**config.mk**
```make
export PLATFORM = asap7
export DESIGN_NAME = sram_arbiter
export DESIGN_NICKNAME = d
export VERILOG_FILES = /design/src/rtl/sram_arbiter.sv
export SDC_FILE = /design/constraint.sdc
export NUM_CORES = 1
export LEC_CHECK = 0
export ABC_AREA = 0
export BUFFER_PORTS_ARGS = -buffer_cell BUFx2_ASAP7_75t_R
export CORE_ASPECT_RATIO = 0.7
export CORE_MARGIN = 1.5
export CORE_UTILIZATION = 25
export CORNER = BC
export CTS_CLUSTER_SIZE = 24
export DETAILED_ROUTE_END_ITERATION = 12
export PLACE_DENSITY_LB_ADDON = 0.12
export SLEW_MARGIN = 20
export SYNTH_ARGS = -nofsm -noshare
export SYNTH_HDL_FRONTEND = slang
export SYNTH_SLANG_ARGS = --single-unit
```
**constraint.sdc**
```tcl
# times in ps, capacitances in fF
create_clock -name clk -period 777 [get_ports clk]
set_input_delay 233.1 -clock clk [delete_from_list [all_inputs] [get_ports clk]]
set_output_delay 233.1 -clock clk [all_outputs]
set_load 2 [all_outputs]
```
**src/rtl/sram_arbiter.sv**
```systemverilog
// Round-robin arbiter granting exclusive use of the packet SRAM port to one
// requester for as long as it holds its request, with a hold-time watchdog.
module sram_arbiter #(
  parameter int unsigned NUM_REQ  = 3,
  parameter int unsigned MAX_HOLD = 1024
) (
  input  logic                    clk,
  input  logic                    rst,
  input  logic [NUM_REQ-1:0]      req_i,
  input  logic [NUM_REQ-1:0]      ce_i,
  input  logic [NUM_REQ-1:0]      we_i,
  input  logic [NUM_REQ*32-1:0]   addr_i,
  input  logic [NUM_REQ*4-1:0]    sel_i,
  input  logic [NUM_REQ*32-1:0]   wdata_i,
  output logic [NUM_REQ-1:0]      gnt_o,
  output logic [31:0]             rdata_o,
  output logic                    timeout_o,
  output logic                    sram_ce_o,
  output logic                    sram_we_o,
  output logic [31:0]             sram_addr_o,
  output logic [3:0]              sram_sel_o,
  output logic [31:0]             sram_data_o,
  input  logic [31:0]             sram_data_i
);

  localparam int unsigned IW       = (NUM_REQ > 2) ? $clog2(NUM_REQ) : 1;
  localparam logic [31:0] HOLD_LIM = (MAX_HOLD == 0) ? '0 : 32'(MAX_HOLD - 1);

  typedef enum logic {IDLE, GRANT} state_t;

  state_t               state;
  logic [IW-1:0]        owner;
  logic [IW-1:0]        last;
  logic [31:0]          hold_cnt;
  logic [NUM_REQ-1:0]   blocked;

  logic                 granted;
  logic [NUM_REQ-1:0]   owner_oh;
  logic                 own_req, own_ce, own_we;
  logic [31:0]          own_addr, own_wdata;
  logic [3:0]           own_sel;
  logic                 active, release_c, wd_fire;
  logic [NUM_REQ-1:0]   cand;
  logic                 found;
  logic [IW-1:0]        pick;

  assign granted = (state == GRANT);

  always_comb begin
    owner_oh  = '0;
    own_req   = 1'b0;
    own_ce    = 1'b0;
    own_we    = 1'b0;
    own_addr  = '0;
    own_sel   = '0;
    own_wdata = '0;
    for (int unsigned k = 0; k < NUM_REQ; k++) begin
      if (owner == IW'(k)) begin
        owner_oh[k] = 1'b1;
        own_req     = req_i[k];
        own_ce      = ce_i[k];
        own_we      = we_i[k];
        own_addr    = addr_i[32*k +: 32];
        own_sel     = sel_i[4*k +: 4];
        own_wdata   = wdata_i[32*k +: 32];
      end
    end
  end

  assign active      = granted & own_req;
  assign release_c   = granted & ~own_req;
  assign wd_fire     = active && (MAX_HOLD != 0) && (hold_cnt == HOLD_LIM);

  assign gnt_o       = granted ? owner_oh : '0;
  assign rdata_o     = sram_data_i;
  assign sram_ce_o   = own_ce & active;
  assign sram_we_o   = own_we & active;
  assign sram_addr_o = active ? own_addr  : '0;
  assign sram_sel_o  = active ? own_sel   : '0;
  assign sram_data_o = active ? own_wdata : '0;

  // The current owner is never a candidate: on release its request is low,
  // on watchdog revocation it becomes blocked at the same edge.
  assign cand = req_i & ~blocked & ~(granted ? owner_oh : '0);

  always_comb begin
    found = 1'b0;
    pick  = '0;
    for (int unsigned i = 1; i <= NUM_REQ; i++) begin
      for (int unsigned k = 0; k < NUM_REQ; k++) begin
        if (!found && cand[k] && ((32'(last) + i) % NUM_REQ == k)) begin
          found = 1'b1;
          pick  = IW'(k);
        end
      end
    end
  end

  always_ff @(posedge clk or negedge rst) begin
    if (!rst) begin
      state     <= IDLE;
      owner     <= '0;
      last      <= IW'(NUM_REQ - 1);
      hold_cnt  <= '0;
      blocked   <= '0;
      timeout_o <= 1'b0;
    end else begin
      timeout_o <= wd_fire;
      blocked   <= (blocked & req_i) | (wd_fire ? owner_oh : '0);
      if (!granted || release_c || wd_fire) begin
        if (found) begin
          state    <= GRANT;
          owner    <= pick;
          last     <= pick;
          hold_cnt <= '0;
        end else begin
          state <= IDLE;
        end
      end else if (hold_cnt != '1) begin
        hold_cnt <= hold_cnt + 32'd1;
      end
    end
  end

endmodule

```
**asap7_excerpts/config.mk**
```make
# Some lines of asap7/config.mk
# A value set with ?= is a default, which the design's own settings replace.
export DONT_USE_CELLS          = *x1p*_ASAP7* *xp*_ASAP7*
export DONT_USE_CELLS          += SDF* ICG*
export PLACE_DENSITY ?= 0.60
export MIN_ROUTING_LAYER       ?= M2
export MIN_CLK_ROUTING_LAYER   ?= M4
export MAX_ROUTING_LAYER       ?= M7
```
**asap7_excerpts/tech.lef**
```lef
# Some lines of asap7/lef/asap7_tech_1x_201209.lef
LAYER M2
  TYPE ROUTING ;
  DIRECTION HORIZONTAL ;
  WIDTH 0.018 ;
  PITCH 0.045 0.036 ;
END M2
LAYER M3
  TYPE ROUTING ;
  DIRECTION VERTICAL ;
  PITCH 0.036 ;
  WIDTH 0.018 ;
END M3
LAYER M4
  TYPE ROUTING ;
  DIRECTION HORIZONTAL ;
  PITCH 0.048 ;
  WIDTH 0.024 ;
END M4
LAYER M5
  TYPE ROUTING ;
  DIRECTION VERTICAL ;
  PITCH 0.048 ;
  WIDTH 0.024 ;
END M5
LAYER M6
  TYPE ROUTING ;
  DIRECTION HORIZONTAL ;
  PITCH 0.064 ;
  WIDTH 0.032 ;
END M6
LAYER M7
  TYPE ROUTING ;
  DIRECTION VERTICAL ;
  PITCH 0.064 ;
  WIDTH 0.032 ;
  TYPE ROUTING ;
  DIRECTION VERTICAL ;
END M7
# Some lines of asap7/lef/asap7sc7p5t_28_R_1x_220121a.lef
SITE asap7sc7p5t
  CLASS CORE ;
  SIZE 0.054 BY 0.270 ;
END asap7sc7p5t
```
**asap7_excerpts/setRC.tcl**
```tcl
# Some lines of asap7/setRC.tcl
# kohm/um and fF/um, for estimates until the routed wires are extracted.
set_layer_rc -layer M2 -resistance 4.62311E-02 -capacitance 1.84542E-01
set_layer_rc -layer M3 -resistance 3.63251E-02 -capacitance 1.53955E-01
set_layer_rc -layer M4 -resistance 2.03083E-02 -capacitance 1.89434E-01
set_layer_rc -layer M5 -resistance 1.93005E-02 -capacitance 1.71593E-01
set_layer_rc -layer M6 -resistance 1.18619E-02 -capacitance 1.76146E-01
set_layer_rc -layer M7 -resistance 1.25311E-02 -capacitance 1.47030E-01
set_wire_rc -signal -resistance 3.23151E-02 -capacitance 1.73323E-01
set_wire_rc -clock -resistance 5.13971E-02 -capacitance 1.44549E-01
```
**asap7_excerpts/cells.lib**
```liberty
/* Excerpt of the cell library that the flow read, with its values unchanged. It holds, for a
   selection of cell families, the type with the most total area after synthesis of the first run.
   It also covers part of the worst setup path after layout of the first run. Delay tables are given
   for some arcs of that path, cut to the rows and columns near its slews and loads. Where several
   tables fit an arc's edges, the slowest sets its delay; tables that set no delay on this path are
   left out. All files have the units and conditions of the first. Other cells, attributes and
   tables are omitted. */
/* asap7/lib/NLDM/asap7sc7p5t_AO_RVT_FF_nldm_211120.lib.gz */
library (asap7sc7p5t_AO_RVT_FF_nldm_211120) {
  delay_model : table_lookup;
  capacitive_load_unit (1,ff);
  leakage_power_unit : "1pW";
  time_unit : "1ps";
  voltage_unit : "1V";
  input_threshold_pct_fall : 50;
  input_threshold_pct_rise : 50;
  nom_temperature : 0;
  nom_voltage : 0.77;
  output_threshold_pct_fall : 50;
  output_threshold_pct_rise : 50;
  slew_lower_threshold_pct_fall : 10;
  slew_lower_threshold_pct_rise : 10;
  slew_upper_threshold_pct_fall : 90;
  slew_upper_threshold_pct_rise : 90;
  operating_conditions (PVT_0P77V_0C) {
    process : 1;
    temperature : 0;
    voltage : 0.77;
  }
  lu_table_template (delay_template_7x7_x1) {
    variable_1 : input_net_transition;
    variable_2 : total_output_net_capacitance;
  }
  cell (AO211x2_ASAP7_75t_R) {
    area : 0.23328;
    pin (Y) {
      direction : output;
      function : "(A1 * A2) + (B) + (C)";
      max_capacitance : 92.16;
      timing () {
        related_pin : "B";
        timing_sense : positive_unate;
        timing_type : combinational;
        when : "(A1 * !A2 * !C)";
        cell_fall (delay_template_7x7_x1) {
          index_1 ("5, 10");
          index_2 ("1.44, 2.88");
          values ( \
            "16.9285, 19.4275", \
            "18.0711, 20.5558" \
          );
        }
      }
    }
    pin (A1) {
      direction : input;
      capacitance : 0.99904;
    }
    pin (A2) {
      direction : input;
      capacitance : 0.946684;
    }
    pin (B) {
      direction : input;
      capacitance : 0.903784;
    }
    pin (C) {
      direction : input;
      capacitance : 0.944065;
    }
  }
  cell (AO21x1_ASAP7_75t_R) {
    area : 0.08748;
    leakage_power () {
      value : 82.0151;
    }
    pin (Y) {
      direction : output;
      function : "(A1 * A2) + (B)";
      max_capacitance : 46.08;
    }
    pin (A1) {
      direction : input;
      capacitance : 0.620008;
    }
    pin (A2) {
      direction : input;
      capacitance : 0.634173;
    }
    pin (B) {
      direction : input;
      capacitance : 0.634463;
    }
  }
}
/* asap7/lib/NLDM/asap7sc7p5t_INVBUF_RVT_FF_nldm_220122.lib.gz */
library (asap7sc7p5t_INVBUF_RVT_FF_nldm_211120) {
  lu_table_template (delay_template_7x7_x1) {
    variable_1 : input_net_transition;
    variable_2 : total_output_net_capacitance;
  }
  cell (BUFx2_ASAP7_75t_R) {
    area : 0.0729;
    leakage_power () {
      value : 86.9786;
    }
    pin (Y) {
      direction : output;
      function : "A";
      max_capacitance : 92.16;
      timing () {
        related_pin : "A";
        timing_sense : positive_unate;
        timing_type : combinational;
        cell_fall (delay_template_7x7_x1) {
          index_1 ("5, 10");
          index_2 ("1.44, 2.88");
          values ( \
            "13.3951, 15.6055", \
            "15.033, 17.2451" \
          );
        }
      }
    }
    pin (A) {
      direction : input;
      capacitance : 0.577042;
    }
  }
  cell (BUFx6f_ASAP7_75t_R) {
    area : 0.1458;
    pin (Y) {
      direction : output;
      function : "A";
      max_capacitance : 184.32;
      timing () {
        related_pin : "A";
        timing_sense : positive_unate;
        timing_type : combinational;
        cell_fall (delay_template_7x7_x1) {
          index_1 ("40, 80, 160, 320");
          index_2 ("11.52, 23.04, 46.08");
          values ( \
            "25.426, 30.38, 39.6808", \
            "31.9833, 37.1106, 46.4456", \
            "41.1084, 46.4533, 55.8543", \
            "54.2681, 60.1279, 69.7688" \
          );
        }
      }
    }
    pin (A) {
      direction : input;
      capacitance : 1.33316;
    }
  }
  cell (INVx1_ASAP7_75t_R) {
    area : 0.04374;
    leakage_power () {
      value : 32.6162;
    }
    pin (Y) {
      direction : output;
      function : "!A";
      max_capacitance : 46.08;
    }
    pin (A) {
      direction : input;
      capacitance : 0.683716;
    }
  }
}
/* asap7/lib/NLDM/asap7sc7p5t_SIMPLE_RVT_FF_nldm_211120.lib.gz */
library (asap7sc7p5t_SIMPLE_RVT_FF_nldm_250407) {
  lu_table_template (delay_template_7x7) {
    variable_1 : input_net_transition;
    variable_2 : total_output_net_capacitance;
  }
  cell (AND2x2_ASAP7_75t_R) {
    area : 0.08748;
    cell_leakage_power : 91.3895;
    leakage_power () {
      value : 91.3895;
    }
    pin (Y) {
      direction : output;
      function : "(A * B)";
      max_capacitance : 92.16;
      timing () {
        related_pin : "A";
        timing_sense : positive_unate;
        timing_type : combinational;
        cell_fall (delay_template_7x7) {
          index_1 ("10, 20, 40");
          index_2 ("1.44, 2.88, 5.76, 11.52, 23.04, 46.08, 92.16");
          values ( \
            "16.4898, 18.7461, 22.5859, 29.5735, 43.0813, 69.8785, 123.438", \
            "19.8157, 22.0731, 25.917, 32.9184, 46.4411, 73.2667, 126.787", \
            "25.0816, 27.4386, 31.3662, 38.4146, 51.9648, 78.7589, 132.277" \
          );
        }
      }
    }
    pin (A) {
      direction : input;
      capacitance : 0.565527;
    }
    pin (B) {
      direction : input;
      capacitance : 0.577011;
    }
  }
}
/* asap7/lib/NLDM/asap7sc7p5t_SEQ_RVT_FF_nldm_220123.lib */
library (asap7sc7p5t_SEQ_RVT_FF_nldm_220123) {
  cell (DFFASRHQNx1_ASAP7_75t_R) {
    area : 0.37908;
    leakage_power () {
      value : 190.671;
    }
    pin (QN) {
      direction : output;
      function : "IQN";
      max_capacitance : 46.08;
    }
    pin (CLK) {
      direction : input;
      capacitance : 0.503152;
    }
    pin (D) {
      direction : input;
      capacitance : 0.623429;
    }
    pin (RESETN) {
      direction : input;
      capacitance : 0.802909;
    }
    pin (SETN) {
      direction : input;
      capacitance : 1.16446;
    }
    ff (IQN,IQNN) {
      clear : "!SETN";
      clocked_on : "CLK";
      next_state : "!D";
      preset : "!RESETN";
    }
  }
}
```
==> After elaboration in Yosys (flattened, before gate mapping) <==
Index checks and enable logic that the tools add are counted.
{ "op_classes": {"n_reduce_logical": 36, "eq_ne": 11, "div": 3, "n_mux": 47, "add_sub_neg": 4, "n_bitwise": 11} }
{ "ops": {"columns": ["cell", "n"], "rows": [
  ["two-way mux 32 bit", 11],
  ["== test 32 x 1 -> 1 bit (second input constant)", 3],
  ["== test 32 x 2 -> 1 bit (second input constant)", 3],
  ["logical NOT 32 bit", 3],
  ["remainder unit 32 x 2 -> 32 bit (second input constant)", 3],
  ["adder 32 x 1 -> 32 bit (second input constant)", 1],
  ["== test 32 x 10 -> 1 bit (second input constant)", 1],
  ["inequality test 32 bit (second input constant)", 1],
  ["two-way mux 1 bit", 23],
  ["logical AND 1 bit", 18],
  ["two-way mux 4 bit", 4],
  ["two-way mux 2 bit", 7],
  ["AND 3 bit", 3],
  ["logical NOT 1 bit", 9],
  ["adder 2 x 2 -> 3 bit (second input constant)", 2],
  ["two-way mux 3 bit", 2],
  ["inverter 3 bit", 2],
  ["AND 1 bit", 4],
  ["AND reduction 2 bit", 2],
  ["adder 2 x 1 -> 3 bit (second input constant)", 1],
  ["bitwise OR 3 bit", 1],
  ["== test 2 x 1 -> 1 bit (second input constant)", 1],
  ["== test 2 bit (second input constant)", 1],
  ["logical NOT 2 bit", 1],
  ["4 further kinds", 5]
]} }
{ "totals": {"inputBits": 247, "word_cells": 118, "register_bits": 41} }

==> Longest topological paths before layout <==
Gate-level depths: netlist of the first run.
{ "depth": {"ltp_word": 41, "ltp_mapped": 9, "depth_no_buf": 6} }

==> Worst setup path before layout of the first run <==
OpenSTA, ideal clock, no wires.
{ "synth_timing": {"path_kind": "input -> output", "start": "input port req_i[0]", "end": "output port sram_addr_o[0]", "t_required_ps": 543.9, "setup_slack_ps": 214.3, "arrival_time_ps": 329.6, "cell_stages": 5, "path_cell_list": "AND2x2 > AO211x2 > AND2x2 > BUFx2 > AND2x2"} }
{ "synth_via": {"elab_chain_len": 5} }
{ "synth_rtl": {"columns": ["element", "line", "source"], "rows": [
  ["from (decl)", "9", "input logic [NUM_REQ-1:0] req_i,"],
  ["two-way mux 1 bit (3 in series)", "58", "if (owner == IW'(k)) begin"],
  ["AND 1 bit", "70", "assign active = granted & own_req;"],
  ["two-way mux 32 bit", "78", "assign sram_addr_o = active ? own_addr : '0;"],
  ["to (decl)", "20", "output logic [31:0] sram_addr_o,"]
]} }
Every way passes these cells.

==> Worst setup path after layout of the first run <==
{ "layout_timing": {"start": "input port req_i[0]", "end": "output port sram_addr_o[15]"} }
Same word-level chain as after synthesis.

==> Cells and area after synthesis of the first run, for the excerpt's cell types <==
{ "synth_cells_by_type": {"columns": ["lib_cell", "n", "total_area_um2"], "rows": [
  ["DFFASRHQNx1", 40, 15.163],
  ["AO21x1", 158, 13.822],
  ["AND2x2", 148, 12.947],
  ["BUFx2", 91, 6.634],
  ["INVx1", 46, 2.012],
  ["AO211x2", 2, 0.467],
  ["BUFx6f", 2, 0.292],
  ["other types (31)", 230, 23.547],
  ["total", 717, 74.883]
]} }

==> Slew, load and delay along the final worst setup path of the first run <==
With extracted wires. A load is pins plus wire; the timer also models wire resistance, so a delay can differ from the table's value at that load.
{ "layout_launch": {"path_kind": "input -> output", "port_arrival_ps": 233.1} }
{ "layout_path_arcs": {"columns": ["lib_cell", "pins", "edge_in_out", "input_wire_delay_ps", "in_slew_ps", "fanout", "load_cap_fF", "cell_delay_ps", "t_out_ps"], "rows": [
  ["BUFx2", "A -> Y", "fall -> fall", 0.1, 0.3, 3, 2.59, 13.5, 246.7],
  ["AND2x2", "A -> Y", "fall -> fall", 0.3, 10.1, 1, 0.96, 15.8, 262.7],
  ["AO211x2", "B -> Y", "fall -> fall", 0.1, 9.6, 3, 2.43, 19.6, 282.4],
  ["AND2x2", "A -> Y", "fall -> fall", 0.1, 10.6, 31, 25.64, 37.5, 320.0],
  ["BUFx6f", "A -> Y", "fall -> fall", 16.6, 89.9, 30, 21.00, 33.6, 370.3],
  ["AND2x2", "A -> Y", "fall -> fall", 9.3, 38.8, 1, 0.79, 23.7, 403.3],
  ["BUFx2", "A -> Y", "fall -> fall", 0.1, 6.7, 1, 2.18, 15.0, 418.4]
]} }
{ "layout_path_end": {"arrival_time_ps": 418.6, "t_required_ps": 543.9, "setup_slack_ps": 125.3} }

==> flow_metrics.py, run 1 <==
metrics = {
    "sta": {
        "fin_crit_sh": 0.8387,
        "period_needed_ps": 651.7,
        "tightest_slew_ps": 195.2,
        "maxSlewViolCount": 0,
        "clock_skew_ps": 3.056,
        "rsz0062_at_grt": "no",
        "tns_ps": 0,
        "hold_viol_final": 0,
        "max_slew_margin": 0.3898,
        "max_clock_freq_mhz": 1535,
        "setup_viol": 0,
    },
    "setup_path": {
        "rrSetupSlack_ps": 425,
        "reg2regPathDepth": 7,
        "crit_top_cell": "AND2x2",
        "critPathKind": "input pin to output port",
        "critPathMaxStageDelay_ps": 37,
        "startpoint": "req_i[0]",
        "worstPathCellList": "BUFx2 > AND2x2 > AO211x2 > AND2x2 > BUFx6f > AND2x2 > BUFx2",
        "regToRegEndpoint": "hold_cnt[7]",
        "critical-path-slowest-cell": "AND2x2",
        "end_kind": "output port",
        "arrival_ps": 419,
        "crit_buf_inv": 3,
        "crit_fanout": 31,
        "crit_path_start_kind": "input pin",
        "rr_startpoint": "owner[0]",
        "critPathRequiredTime_ps": 544,
        "cp.depth": 7,
        "path_delay_family": "simple AND/OR/NAND/NOR gates",
        "crit_end": "sram_addr_o[15]",
    },
    "cells_and_area": {
        "utilization": 0.3230,
        "area_growth_pct": 27.32,
        "nets": 1209,
        "fillers": 1528,
        "antennaDiodeCount": 0,
        "drive_gt1_frac": 0.5109,
    },
    "hold_path": {
        "hold_class": "flip-flop to flip-flop",
    },
    "logic_synthesis": {
        "yosysMostFrequentCell": "AO21x1",
        "syn_area_per_cell_um2": 0.1044,
        "yosys_warnings": 1,
        "synth_ff_type": "DFFASRHQNx1",
        "synth_top_area_cell": "DFFASRHQNx1",
        "synth_area_um2": 74.88,
        "synth-seq-area-share": 0.2025,
        "ys_ff_latch": 40,
        "yosys-top-cells-count": "AO21x1 (158), AND2x2 (148), BUFx2 (91)",
        "synth.area.top_cells": "DFFASRHQNx1 (20%), AO21x1 (18%), AND2x2 (17%)",
        "synthCells": 717,
        "synth_top_cell_area_share": 0.2025,
        "async_flop_share": 1.000,
        "synth_cell_types": 38,
    },
    "power_and_ir_drop": {
        "leakage_nw": 58.00,
        "p_total_w": 0.0008632,
        "p_per_area_nw_per_um2": 9054,
        "vdd_drop_max_mv": 3.016,
    },
    "die": {
        "fp-row-count": 53,
        "dieHeight_um": 17.48,
        "coreArea_um2": 295.2,
        "dieArea_um2": 414.0,
        "die_x_um": 23.69,
        "ios": 353,
        "initial_core_util": 0.2537,
    },
    "grt": {
        "grt_use_total": 0.07677,
        "grt_pass1_wl_mm": 4.009,
        "first_global_vias": 7075,
        "gr-total-overflow": 0,
        "grt_start_max_net_pins": 127,
    },
    "route": {
        "drt-initial-drc-count": 173,
        "drt_pre_antenna_iters": 4,
        "vias": 7565,
        "wl_per_cell_um": 2.572,
        "drcViolationCount": 0,
        "via_per_inst": 7.077,
        "drt_wl_total_mm": 2.749,
        "final_antenna_net_count": 0,
    },
    "status": {
        "outcome": "finished, final reports clean",
    },
    "flow_run": {
        "max_cap_violations": 0,
    },
    "clocking": {
        "cts_tree": "done",
        "htree_num_levels": 2,
        "cts.path.max_buffers": 2,
        "cts_setup_buffers": 0,
        "cts-resized-gates": 0,
        "cts_num_sinks": 40,
        "clk_latency_ps": 44,
        "holdBufCountCts": 0,
        "numCtsBuffers": 5,
        "clockRootBuffer": "BUFx4",
        "clk_pin_slew_ps": 19,
    },
    "placement": {
        "dpl.hpwl_mm": 2.121,
        "io_buffer_count": 288,
        "gp_congestion": 0.5801,
    },
}
-- power by group --
| group | switching (W) | total [W] | leakage (nW) | internal [W] |
|---|---|---|---|---|
| logic | 0.000369 | 0.000734 | 53.3 | 0.000366 |
| registers | 0.0000190 | 0.0000772 | 4.08 | 0.0000581 |
| clock network | 0.0000291 | 0.0000520 | 0.663 | 0.0000229 |
| total | 0.000417 | 0.000863 | 58.0 | 0.000446 |
-- registers in the layout, summed over array words and instances, names as in the netlist --
signal     flops
owner          2
granted        1
hold_cnt      32
last           1
blocked        3
timeout_o      1
-- cell usage in the layout, fill, tap and decap left out, drive strengths merged, types with 3 or more instances in the layout --
| master | netlist | routed |
|---|---|---|
| BUF | 96 | 301 |
| AO21 | 159 | 159 |
| AND2 | 149 | 149 |
| AND3 | 86 | 86 |
| INV | 46 | 48 |
| DFFASRHQN | 40 | 40 |
| TIEHI | 1 | 40 |
| OR3 | 16 | 16 |
| OR4 | 16 | 16 |
| NOR2 | 14 | 14 |
| AND4 | 14 | 14 |
| OA211 | 10 | 10 |
| AO32 | 9 | 9 |
| NAND2 | 8 | 8 |
| OR2 | 7 | 7 |
| AND5 | 6 | 6 |
| AO221 | 6 | 6 |
| AOI21 | 6 | 6 |
| OA21 | 5 | 5 |
| AO22 | 4 | 4 |
| NOR3 | 3 | 3 |
| AO31 | 3 | 3 |
| OAI21 | 3 | 3 |
-- worst reg2reg max path, delay by kind of cell (launching register included) --
kind | cells | stage delay [ps]
flops | 1 | 99
buf+inv | 2 | 68
compound gates | 5 | 182
-- kinds of logic (layout without fill, tap and decap cells) --
| group | count (synthesis) | in the layout | share of synthesized area |
|---|---|---|---|
| adders and majority gates | 1 | 1 | 0.001752 |
| DFF | 40 | 40 | 0.2025 |
| buffers and inverters | 142 | 349 | 0.1229 |
| other | 1 | 40 | 0.0005841 |
| and+or+nand+nor | 323 | 323 | 0.3949 |
| AOI/OAI and AO/OA | 210 | 210 | 0.2775 |
-- layout make-up --
| cell class | instances | area [um2] | area share |
|---|---|---|---|
| tie | 40 | 1.750 | 0.01835 |
| tap | 106 | 3.091 | 0.03242 |
| timing repair buffer | 295 | 21.96 | 0.2303 |
| sequential | 40 | 15.16 | 0.1590 |
| multi-input combinational | 534 | 50.48 | 0.5294 |
| clock inverter | 2 | 0.1750 | 0.001835 |
| clock buffer | 6 | 0.6853 | 0.007188 |
| inverter | 46 | 2.041 | 0.02141 |
-- worst min-delay path by stage --
stage | end | start | cells past startpoint
after detailed placement | last[1] | last[1] | 1
after global routing | last[1] | last[1] | 1
after global placement | last[1] | last[1] | 1
final | last[1] | last[1] | 1
after CTS | last[1] | last[1] | 1
after floorplan | last[1] | last[1] | 1
-- per-stage QoR --
stage,instances,hold slack (ps),cell area [um2],setup slack [ps]
2_1_floorplan,756,40.07,76.59,214.3
3_3_place_gp,1060,42.81,94.16,139.4
3_5_place_dp,1060,42.45,94.16,136.7
4_1_cts,1068,42.59,95.02,137.8
5_1_grt,1069,43.92,95.34,117.4
6_report,1069,42.43,95.34,125.3
-- per-layer routing --
layer,vias to the layer above,track usage,wire length (um)
M7,-,0,0
M6,0,0.001639,4
M5,14,0.06043,353
M4,231,0.05106,380
M3,504,0.1197,1047
M2,3905,0.1539,964
M1,2911,-,-
(Power assumes the default switching activity.)
==> run 2, diff against run 1 <==
- clock period: 777 -> 630 ps (I/O delays scaled with it)
==> run 2 against run 1 <==
Core utilization grew 0.099 points. Global-route usage is essentially flat. Sequential share of layout area is essentially flat. Via count shrank 1.1%. Final cell count is the same. Sequential cell count is the same. Sequential power grew 18%. Critical endpoint is now sram_addr_o[5]. Worst setup slack lost 62 ps. Wire length grew 0.22%. Worst hold slack gained 0.17 ps. Count of clock-buffer cells in the layout grew 2.
==> flow_metrics.py, run 2 (synthesized netlist as in run 1, its figures left out) <==
metrics = {
    "status": {
        "outcome": "finished, final reports clean",
    },
    "cells_and_area": {
        "multi_input_area_um2": 50.48,
        "regMostFlops": "hold_cnt",
        "final_cell_mix": "BUFx2 (288), AO21x1 (158), AND2x2 (148)",
        "drive_gt1_frac": 0.5109,
        "fillers": 1588,
        "antennaDiodeCount": 0,
        "area_growth_pct": 27.71,
        "layout_commonest_cell": "BUFx2",
        "largestRegisters": "hold_cnt (32), blocked (3), owner (2)",
        "regArea_um2": 15.16,
        "stdcell_area_um2": 95.63,
        "largest_reg_flops": 32,
        "nets": 1209,
    },
    "route": {
        "drt-m2-wl_um": 985,
        "final_antenna_net_count": 0,
        "drcViolationCount": 0,
        "drt_wl_total_mm": 2.755,
        "wl_per_cell_um": 2.577,
        "drt_pre_antenna_iters": 3,
        "vias": 7483,
        "via_per_inst": 7.000,
        "m3WireLength_mm": 1.019,
        "wl_m4_um": 373,
        "drt-initial-drc-count": 150,
    },
    "power_and_ir_drop": {
        "p_sw_frac": 0.4723,
        "pwr-share-seq": 0.084,
        "pwr-share-comb": 0.841,
        "leakage_nw": 58.33,
        "p_per_area_nw_per_um2": 11280,
        "p_sw_w": 0.0005096,
        "vdd_drop_max_mv": 4.247,
        "p_int_w": 0.0005693,
        "clkPwrFrac": 0.075,
    },
    "clocking": {
        "clk_pin_slew_ps": 19,
        "clk_latency_ps": 43,
        "cts.path.max_buffers": 2,
        "cts_setup_buffers": 0,
        "cts_num_sinks": 40,
        "clockRootBuffer": "BUFx4",
        "htree_num_levels": 2,
        "cts_tree": "done",
        "cts-resized-gates": 0,
        "numCtsBuffers": 5,
        "holdBufCountCts": 0,
    },
    "die": {
        "fp-row-count": 53,
        "die_x_um": 23.69,
        "dieArea_um2": 414.0,
        "ios": 353,
        "initial_core_util": 0.2537,
        "coreArea_um2": 295.2,
        "dieHeight_um": 17.48,
    },
    "sta": {
        "clock_skew_ps": 2.960,
        "tns_ps": 0,
        "fin_crit_sh": 0.8989,
        "maxSlewViolCount": 0,
        "setup_viol": 0,
        "rsz0062_at_grt": "no",
        "max_slew_margin": 0.3756,
        "max_clock_freq_mhz": 1766,
        "tightest_slew_ps": 199.8,
        "period_needed_ps": 566.3,
        "hold_viol_final": 0,
    },
    "grt": {
        "grt-busiest-layer": "M2",
        "first_global_vias": 6952,
        "grt_pass1_wl_mm": 4.013,
        "grtUsagem4": 0.05013,
        "gr-total-overflow": 0,
        "grt_start_max_net_pins": 120,
        "use_m2": 0.1564,
        "grt_use_total": 0.07708,
        "grt_util_m3": 0.1175,
    },
    "setup_path": {
        "critPathKind": "input pin to output port",
        "crit_path_start_kind": "input pin",
        "crit_fanout": 52,
        "end_kind": "output port",
        "critPathRequiredTime_ps": 441,
        "arrival_ps": 377,
    },
    "placement": {
        "placed_cell_area_um2": 94.16,
        "io_buffer_count": 288,
        "dpl.hpwl_mm": 2.158,
        "gp_congestion": 0.5785,
    },
    "hold_path": {
        "hold_class": "flip-flop to flip-flop",
    },
    "flow_run": {
        "max_cap_violations": 0,
    },
}
[run 2: cell count changes in the layout (fill, tap and decap cells not counted)]
cell,before,now
INVx4,2,0
BUFx12,0,2
[run 2: final cells by class]
cell class	count	share of cell area
clock buffers	8	0.01204
inverters	46	0.02134
multi-input cells	534	0.5278
flip-flops and latches	40	0.1586
well taps	106	0.03232
tie cells	40	0.01830
repair buffers	295	0.2296
[run 2: worst paths after layout]
kind                                       end  slack (ps)  depth (start not counted)  startpoint
min in group asynchronous          hold_cnt[2]         166                          1         rst
worst min-delay path                   last[1]          43                          1     last[1]
max in group asynchronous              last[1]         407                          1         rst
worst max-delay path            sram_addr_o[5]          64                          7    req_i[0]
worst max register to register     hold_cnt[1]         293                          7    owner[1]
worst min register to register         last[1]          43                          1     last[1]
[run 2: layer usage]
layer / vias to the layer above / part of all wire
M3: 528 / 0.37
M4: 227 / 0.14
M7: - / 0
M1: 2911 / -
M6: 0 / 0.0015
M5: 14 / 0.14
M2: 3803 / 0.36
[run 2: metrics by stage]
step                hold WS [ps]  setup WS, ps    util  total power, W  instances
floorplan                  40.07         155.5       -       0.0008303        756
global placement           42.45         80.25  0.3190        0.001001       1060
detailed placement         42.38         76.38  0.3190       0.0009962       1060
CTS                        43.02         76.01  0.3229        0.001080       1068
global route               44.78         55.98  0.3240        0.001128       1069
finish                     42.60         63.69  0.3240        0.001079       1069
[run 2: power groups by stage]
| stage | registers [W] | logic, W | clock network [W] |
|---|---|---|---|
| floorplan | 0.0000806 | 0.000750 | 0 |
| global placement | 0.0000935 | 0.000907 | 0 |
| detailed placement | 0.0000931 | 0.000903 | 0 |
| CTS | 0.0000915 | 0.000906 | 0.0000827 |
| global route | 0.0000926 | 0.000950 | 0.0000858 |
| finish | 0.0000910 | 0.000907 | 0.0000810 |
[run 2: critical path: stages]
cell and delay, ps:
BUFx2 13, AND2x2 16, AO211x2 19, AND2x2 33
BUFx6f 28, AND2x2 32, BUFx2 16
